`src/rtl/tracer_pipe.sv`:
```
// tracer_pipe: DDA ray-caster emitting one wall record per screen column,
// framed by blank margin records, into the trace buffer write port.
module tracer_pipe #(
   parameter int QM        = 6,
   parameter int QN        = 10,
   parameter int MAP_BITS  = 4,
   parameter int COL_BITS  = 9,
   parameter int LMARGIN   = 64,
   parameter int RMARGIN   = 64,
   parameter int MAX_STEPS = 32,
   parameter int HMAX      = 240,
   localparam int W        = QM + QN,
   localparam int CW       = $clog2(LMARGIN + (1 << COL_BITS) + RMARGIN)
) (
   input  logic                clk,
   input  logic                reset,
   input  logic                start,
   input  logic [W-1:0]        player_x,
   input  logic [W-1:0]        player_y,
   input  logic [W-1:0]        facing_x,
   input  logic [W-1:0]        facing_y,
   input  logic [W-1:0]        vplane_x,
   input  logic [W-1:0]        vplane_y,
   output logic                busy,
   output logic                done,
   output logic                wr_valid,
   input  logic                wr_ready,
   output logic [CW-1:0]       wr_col,
   output logic                wr_side,
   output logic [1:0]          wr_val,
   output logic [7:0]          wr_height,
   output logic [MAP_BITS-1:0] map_col,
   output logic [MAP_BITS-1:0] map_row,
   input  logic [1:0]          map_val
);

   localparam int NTR = 1 << COL_BITS;
   localparam int SW  = $clog2(MAX_STEPS + 1);
   localparam int DW  = 2 * QN + W + 1;
   localparam int PW  = W + QN + 1;
   localparam int MW  = MAP_BITS + 1;
   localparam logic [W-1:0]  MAXP  = {1'b0, {(W-1){1'b1}}};
   localparam logic [CW-1:0] LASTL = CW'(LMARGIN - 1);
   localparam logic [CW-1:0] LASTT = CW'(LMARGIN + NTR - 1);
   localparam logic [CW-1:0] LASTC = CW'(LMARGIN + NTR + RMARGIN - 1);

   typedef enum logic [3:0] {
      IDLE, LCLEAR, INIT, STEP, CHECK, HIT, EMIT, RCLEAR, DONE
   } stateT;

   stateT state;

   logic [QN-1:0]       fracX, fracY;
   logic [MAP_BITS-1:0] cellX, cellY;
   logic [W-1:0]        rayX, rayY, incX, incY;
   logic [W-1:0]        sdX, sdY, trX, trY;
   logic [MW-1:0]       mapX, mapY;
   logic [SW-1:0]       steps;
   logic                oob;

   function automatic logic [W-1:0] absVal(input logic [W-1:0] v);
      return v[W-1] ? W'(-v) : v;
   endfunction

   // Saturates to the largest positive value so a zero ray axis never wins.
   function automatic logic [W-1:0] recip(input logic [W-1:0] m);
      logic [DW-1:0] q;
      if (m == '0)
         return MAXP;
      q = (DW'(1) << (2 * QN)) / DW'(m);
      return (q > DW'(MAXP)) ? MAXP : W'(q);
   endfunction

   logic          posX, posY;
   logic [W-1:0]  wallDist, recipIn, recipX, recipY;
   logic [QN:0]   partX, partY;
   logic [PW-1:0] prodX, prodY;
   logic [W:0]    sumX, sumY;
   logic [MW-1:0] nextX, nextY;
   logic [7:0]    hRaw, height;

   always_comb begin
      posX     = !rayX[W-1] && (rayX != '0);
      posY     = !rayY[W-1] && (rayY != '0);
      wallDist = wr_side ? trY - sdY : trX - sdX;
      recipIn  = (state == HIT) ? wallDist : absVal(rayX);
      recipX   = recip(recipIn);
      recipY   = recip(absVal(rayY));
      partX    = posX ? (QN+1)'(1 << QN) - {1'b0, fracX}
                      : {1'b0, fracX};
      partY    = posY ? (QN+1)'(1 << QN) - {1'b0, fracY}
                      : {1'b0, fracY};
      prodX    = PW'(recipX) * PW'(partX);
      prodY    = PW'(recipY) * PW'(partY);
      sumX     = {1'b0, trX} + {1'b0, sdX};
      sumY     = {1'b0, trY} + {1'b0, sdY};
      nextX    = posX ? mapX + MW'(1) : mapX - MW'(1);
      nextY    = posY ? mapY + MW'(1) : mapY - MW'(1);
      hRaw     = (recipX[W-1:QN] != '0) ? 8'hFF : recipX[QN-1 -: 8];
      height   = (hRaw > 8'(HMAX)) ? 8'(HMAX) : hRaw;
   end

   logic unusedPlayer;
   assign unusedPlayer = ^{player_x[W-1:QN+MAP_BITS],
                           player_y[W-1:QN+MAP_BITS]};

   always_ff @(posedge clk) begin
      if (reset) begin
         state     <= IDLE;
         busy      <= 1'b0;
         done      <= 1'b0;
         wr_valid  <= 1'b0;
         wr_col    <= '0;
         wr_side   <= 1'b0;
         wr_val    <= '0;
         wr_height <= '0;
         map_col   <= '0;
         map_row   <= '0;
         fracX     <= '0;
         fracY     <= '0;
         cellX     <= '0;
         cellY     <= '0;
         rayX      <= '0;
         rayY      <= '0;
         incX      <= '0;
         incY      <= '0;
         sdX       <= '0;
         sdY       <= '0;
         trX       <= '0;
         trY       <= '0;
         mapX      <= '0;
         mapY      <= '0;
         steps     <= '0;
         oob       <= 1'b0;
      end else begin
         done <= 1'b0;
         unique case (state)
            IDLE: if (start) begin
               fracX     <= player_x[QN-1:0];
               fracY     <= player_y[QN-1:0];
               cellX     <= player_x[QN +: MAP_BITS];
               cellY     <= player_y[QN +: MAP_BITS];
               rayX      <= facing_x - vplane_x;
               rayY      <= facing_y - vplane_y;
               incX      <= $signed(vplane_x) >>> (COL_BITS - 1);
               incY      <= $signed(vplane_y) >>> (COL_BITS - 1);
               busy      <= 1'b1;
               wr_col    <= '0;
               wr_side   <= 1'b0;
               wr_val    <= '0;
               wr_height <= '0;
               if (LMARGIN > 0) begin
                  wr_valid <= 1'b1;
                  state    <= LCLEAR;
               end else begin
                  state <= INIT;
               end
            end
            LCLEAR: if (wr_ready) begin
               wr_col <= wr_col + CW'(1);
               if (wr_col == LASTL) begin
                  wr_valid <= 1'b0;
                  state    <= INIT;
               end
            end
            INIT: begin
               map_col <= cellX;
               map_row <= cellY;
               mapX    <= {1'b0, cellX};
               mapY    <= {1'b0, cellY};
               sdX     <= recipX;
               sdY     <= recipY;
               trX     <= W'(prodX >> QN);
               trY     <= W'(prodY >> QN);
               steps   <= '0;
               state   <= STEP;
            end
            STEP: begin
               if (trX < trY) begin
                  trX     <= sumX[W] ? '1 : sumX[W-1:0];
                  mapX    <= nextX;
                  wr_side <= 1'b0;
                  oob     <= nextX[MAP_BITS];
                  if (!nextX[MAP_BITS])
                     map_col <= nextX[MAP_BITS-1:0];
               end else begin
                  trY     <= sumY[W] ? '1 : sumY[W-1:0];
                  mapY    <= nextY;
                  wr_side <= 1'b1;
                  oob     <= nextY[MAP_BITS];
                  if (!nextY[MAP_BITS])
                     map_row <= nextY[MAP_BITS-1:0];
               end
               steps <= steps + SW'(1);
               state <= CHECK;
            end
            CHECK: begin
               if (oob || (map_val == 2'd0 && steps == SW'(MAX_STEPS))) begin
                  wr_val    <= '0;
                  wr_height <= '0;
                  wr_valid  <= 1'b1;
                  state     <= EMIT;
               end else if (map_val != 2'd0) begin
                  wr_val <= map_val;
                  state  <= HIT;
               end else begin
                  state <= STEP;
               end
            end
            HIT: begin
               wr_height <= height;
               wr_valid  <= 1'b1;
               state     <= EMIT;
            end
            EMIT: if (wr_ready) begin
               if (wr_col != LASTT) begin
                  wr_valid <= 1'b0;
                  wr_col   <= wr_col + CW'(1);
                  rayX     <= rayX + incX;
                  rayY     <= rayY + incY;
                  state    <= INIT;
               end else if (RMARGIN > 0) begin
                  wr_col    <= wr_col + CW'(1);
                  wr_side   <= 1'b0;
                  wr_val    <= '0;
                  wr_height <= '0;
                  state     <= RCLEAR;
               end else begin
                  wr_valid <= 1'b0;
                  busy     <= 1'b0;
                  done     <= 1'b1;
                  state    <= DONE;
               end
            end
            RCLEAR: if (wr_ready) begin
               if (wr_col == LASTC) begin
                  wr_valid <= 1'b0;
                  busy     <= 1'b0;
                  done     <= 1'b1;
                  state    <= DONE;
               end else begin
                  wr_col <= wr_col + CW'(1);
               end
            end
            DONE: state <= IDLE;
            default: state <= IDLE;
         endcase
      end
   end

endmodule

```
`config.mk`:
```
export PLATFORM = ihp-sg13g2
export DESIGN_NAME = tracer_pipe
export DESIGN_NICKNAME = d
export VERILOG_FILES = /design/src/rtl/tracer_pipe.sv
export SDC_FILE = /design/constraint.sdc
export NUM_CORES = 2
export LEC_CHECK = 0
export BUFFER_PORTS_ARGS = -buffer_cell sg13g2_buf_1
export CAP_MARGIN = 15
export CELL_PAD_IN_SITES_DETAIL_PLACEMENT = 1
export CELL_PAD_IN_SITES_GLOBAL_PLACEMENT = 2
export CORE_ASPECT_RATIO = 1.4
export CORE_MARGIN = 20
export CORE_UTILIZATION = 44
export CTS_CLUSTER_DIAMETER = 100
export DETAILED_ROUTE_END_ITERATION = 8
export GPL_TIMING_DRIVEN = 0
export PLACE_DENSITY = 0.93
export RECOVER_POWER = 50
export SLEW_MARGIN = 20
export SYNTH_ARGS = -nofsm -noshare
export SYNTH_HDL_FRONTEND = slang
export SYNTH_SLANG_ARGS = --single-unit
export TNS_END_PERCENT = 100
```
`constraint.sdc`:
```
create_clock -name clk -period 40.3 [get_ports clk]
set_input_delay 6.045 -clock clk [delete_from_list [all_inputs] [get_ports clk]]
set_output_delay 6.045 -clock clk [all_outputs]
set_load 0.03 [all_outputs]
```
==> impl_metrics.csv <==
group,metric,value,unit
synth,synth_mux_area_share,1.89,%
sta,slew_viol_final,0,
floorplan,rows,159,
clocking,cts_buffer_depth,3,
setup_path,end_kind,"flip-flop",
floorplan,die_h,646,um
clocking,cts_resized,0,
setup_path,cp_common_cell,"buf_8",
setup_path,critPathBufInv,86,
sta,fin_crit,28.00,ns
finish,nFillCells,20832,
clocking,htree_levels,5,
synth,syn_area,115000,um^2
global_routing,grt_max_degree,17,
sta,post-route-period-util,69.5,%
clocking,cts_tree,"built",
run_status,status,"finished with violations",
route,num_vias,81905,
sta,tightestPinTransition,0.657,ns
sta,hold_ws,0.298,ns
synth,synth_comb_area_leader,"simple AND/OR/NAND/NOR gates",
placed_design,portBuffers,122,
clocking,numCtsBuffers,49,
synth,ys_ff_latch,191,
sta,rsz0062_at_grt,"no",
sta,fmax,0.0357,GHz
setup_path,crit_type,"reg2reg",
finish,layout-drive-gt1-share,9.96,%
setup_path,critPathLaunchType,"flip-flop",
clocking,post-cts-setup-buffers,0,
synth,synth_cell_type_count,44,
setup_path,critical_path.top_delay_family,"buffers and inverters",
global_routing,grt_overflow,0,
setup_path,crit_fanout,8,
sta,maxSlewHeadroom,73.8,%
route,drtAntennaViolNets,0,
route,wl_per_cell,36.5,um
synth,syn_avg_cell_area,10.8,um^2
floorplan,initial_utilization,44.4,%
placed_design,hpwl,366000,um
global_routing,antenna_found_initial,5,
min_path,min_path_type,"reg2reg",
clocking,cts_hold_buf,0,
global_routing,grt_pass1_vias,76017,
synth,synth_compound_gate_area_share,25.1,%
floorplan,io_pins,134,
route,drtIter0Drc,7099,
synth,synth-simple-area-share,33.5,%
clocking,path_clk_slew,0.03,ns
finish,syn2layout_area_growth,7.25,%
setup_path,crit_slowest_cell,"buf_1",
run_status,violations,"max-fanout violations",
route,via_per_inst,7.05,
route,wl_metal2,210000,um
setup_path,required,40.45,ns
route,wl_metal4,55200,um
route,drt_first_pass_iters,6,
sta,fin_skew,0.0236,ns
route,wl_metal3,157000,um
sta,drv_fanout,1,
sta,setup_viol,0,
clocking,clkSinkCount,191,
synth,ys_seq_area_share,8.10,%
synth,netlist_instances,10714,
clocking,clk_latency,0.32,ns
floorplan,die_width,473,um
setup_path,slowest_delay,0.34,ns
clocking,clockRootBuffer,"buf_16",
job,cap_violations,0,
floorplan,tap_cells,0,
finish,fin_nets,11714,
route,drc_errors,0,
setup_path,worstPathArrival,28.15,ns
sta,finalSetupTns,0,ns
global_routing,grt_usage,17.3,%
sta,report.final.hold_viol_count,0,
synth,ys.warnings.count,1,
synth,synth-xor-area-share,14.8,%
floorplan,dieArea,306000,um^2
route,wl,424000,um
global_routing,grt_pass1_wl,608000,um
placed_design,place_congestion,0.546,
floorplan,core_area,260000,um^2
[worst paths after layout]
| kind | start | endpoint | cells past startpoint | slack (ns) |
|---|---|---|---|---|
| worst max register to register | trY[1] | trX[9] | 202 | 12.30 |
| worst max-delay path | trY[1] | trX[9] | 202 | 12.30 |
| worst min register to register | map_col[0] | map_col[0] | 2 | 0.30 |
| worst min-delay path | map_col[0] | map_col[0] | 2 | 0.30 |
[cells by family after synthesis]
group	after synthesis
AOI/OAI and AO/OA	2828
xor gates and xnor gates	1176
buffers and inverters	1958
DFF	191
muxes	119
other	1
and+or+nand+nor	4441
[worst min-delay path: cells and delay by family (launching register included)]
| family | cells | cell delay, ns |
|---|---|---|
| flops | 1 | 0.17 |
| compound gates | 1 | 0.05 |
| simple gates | 1 | 0.04 |
[flip-flops by register name, indices dropped and copies added, names as in the netlist, 10 cells and up]
register  cells
sdX          15
fracX        10
sdY          15
trX          16
rayY         16
rayX         16
wr_col       10
fracY        10
trY          16
[metrics by stage]
step                      instance area [um^2]  setup slack [ns]  util [%]  instances
after CTS                               124000             12.60      47.7      11611
after global placement                  118000             17.43      45.3      11026
after detailed placement                122000             12.80      46.8      11561
final                                   124000             12.30      47.7      11612
after global routing                    124000             10.48      47.7      11611
after floorplan                         117000             20.81         -      10904
[final cells by class]
cell class	count	area [um^2]	share of cell area, %
clock inverter	1	5.44	0.00439
inverter	292	1610	1.30
clock buffer	49	2220	1.79
sequential	191	9360	7.55
multi-input combinational	8564	86900	70.1
antenna	1	5.44	0.00439
timing repair buffer	657	4770	3.85
buffer	1666	17600	14.2
tie	191	1390	1.12
[synthesized netlist by cell type, drive strengths merged]
library cell  instances  area, um^2
nand2              1233        9030
nand2b              243        2220
and3                 80        1020
xor2                270        3920
a221oi              277        4020
nor4                102        1380
a21o                314        4000
mux4                  1        38.1
a22oi               243        2640
o21ai              1054        9560
dfrbpq              191        9360
or4                  48         697
nand3b               56         711
mux2                118        2140
and2                274        2490
nor3                323        3200
nor2b               143        1300
or2                 134        1220
tiehi                 1        7.26
nand3               388        3520
xnor2               906       13200
inv                 292        1610
buf                1666       17600
and4                 65         943
nor2               1120        8230
nand4               149        1620
a21oi               940        8770
or3                  83        1050
[per-layer routing]
layer | part of all wire (%) | track usage (%)
Metal5 | 0.34 | 0.0344
Metal4 | 13 | 3.99
Metal3 | 37 | 23.0
Metal2 | 50 | 44.8
[cell usage in the layout, fill, tap and decap left out, types with 240 or more instances in the layout]
master	instances
a221oi_1	277
nor3_1	286
a21o_1	307
o21ai_1	1054
buf_1	1413
nand2b_1	240
a21oi_1	896
buf_2	393
xnor2_1	906
and2_1	272
nand3_1	388
xor2_1	270
nand2_1	1210
inv_1	283
nor2_1	1091
buf_4	406
a22oi_1	243
Power is left out: the tool's default activity adds up to more than one toggle a clock period on the data nets, which glitch-free logic cannot reach.
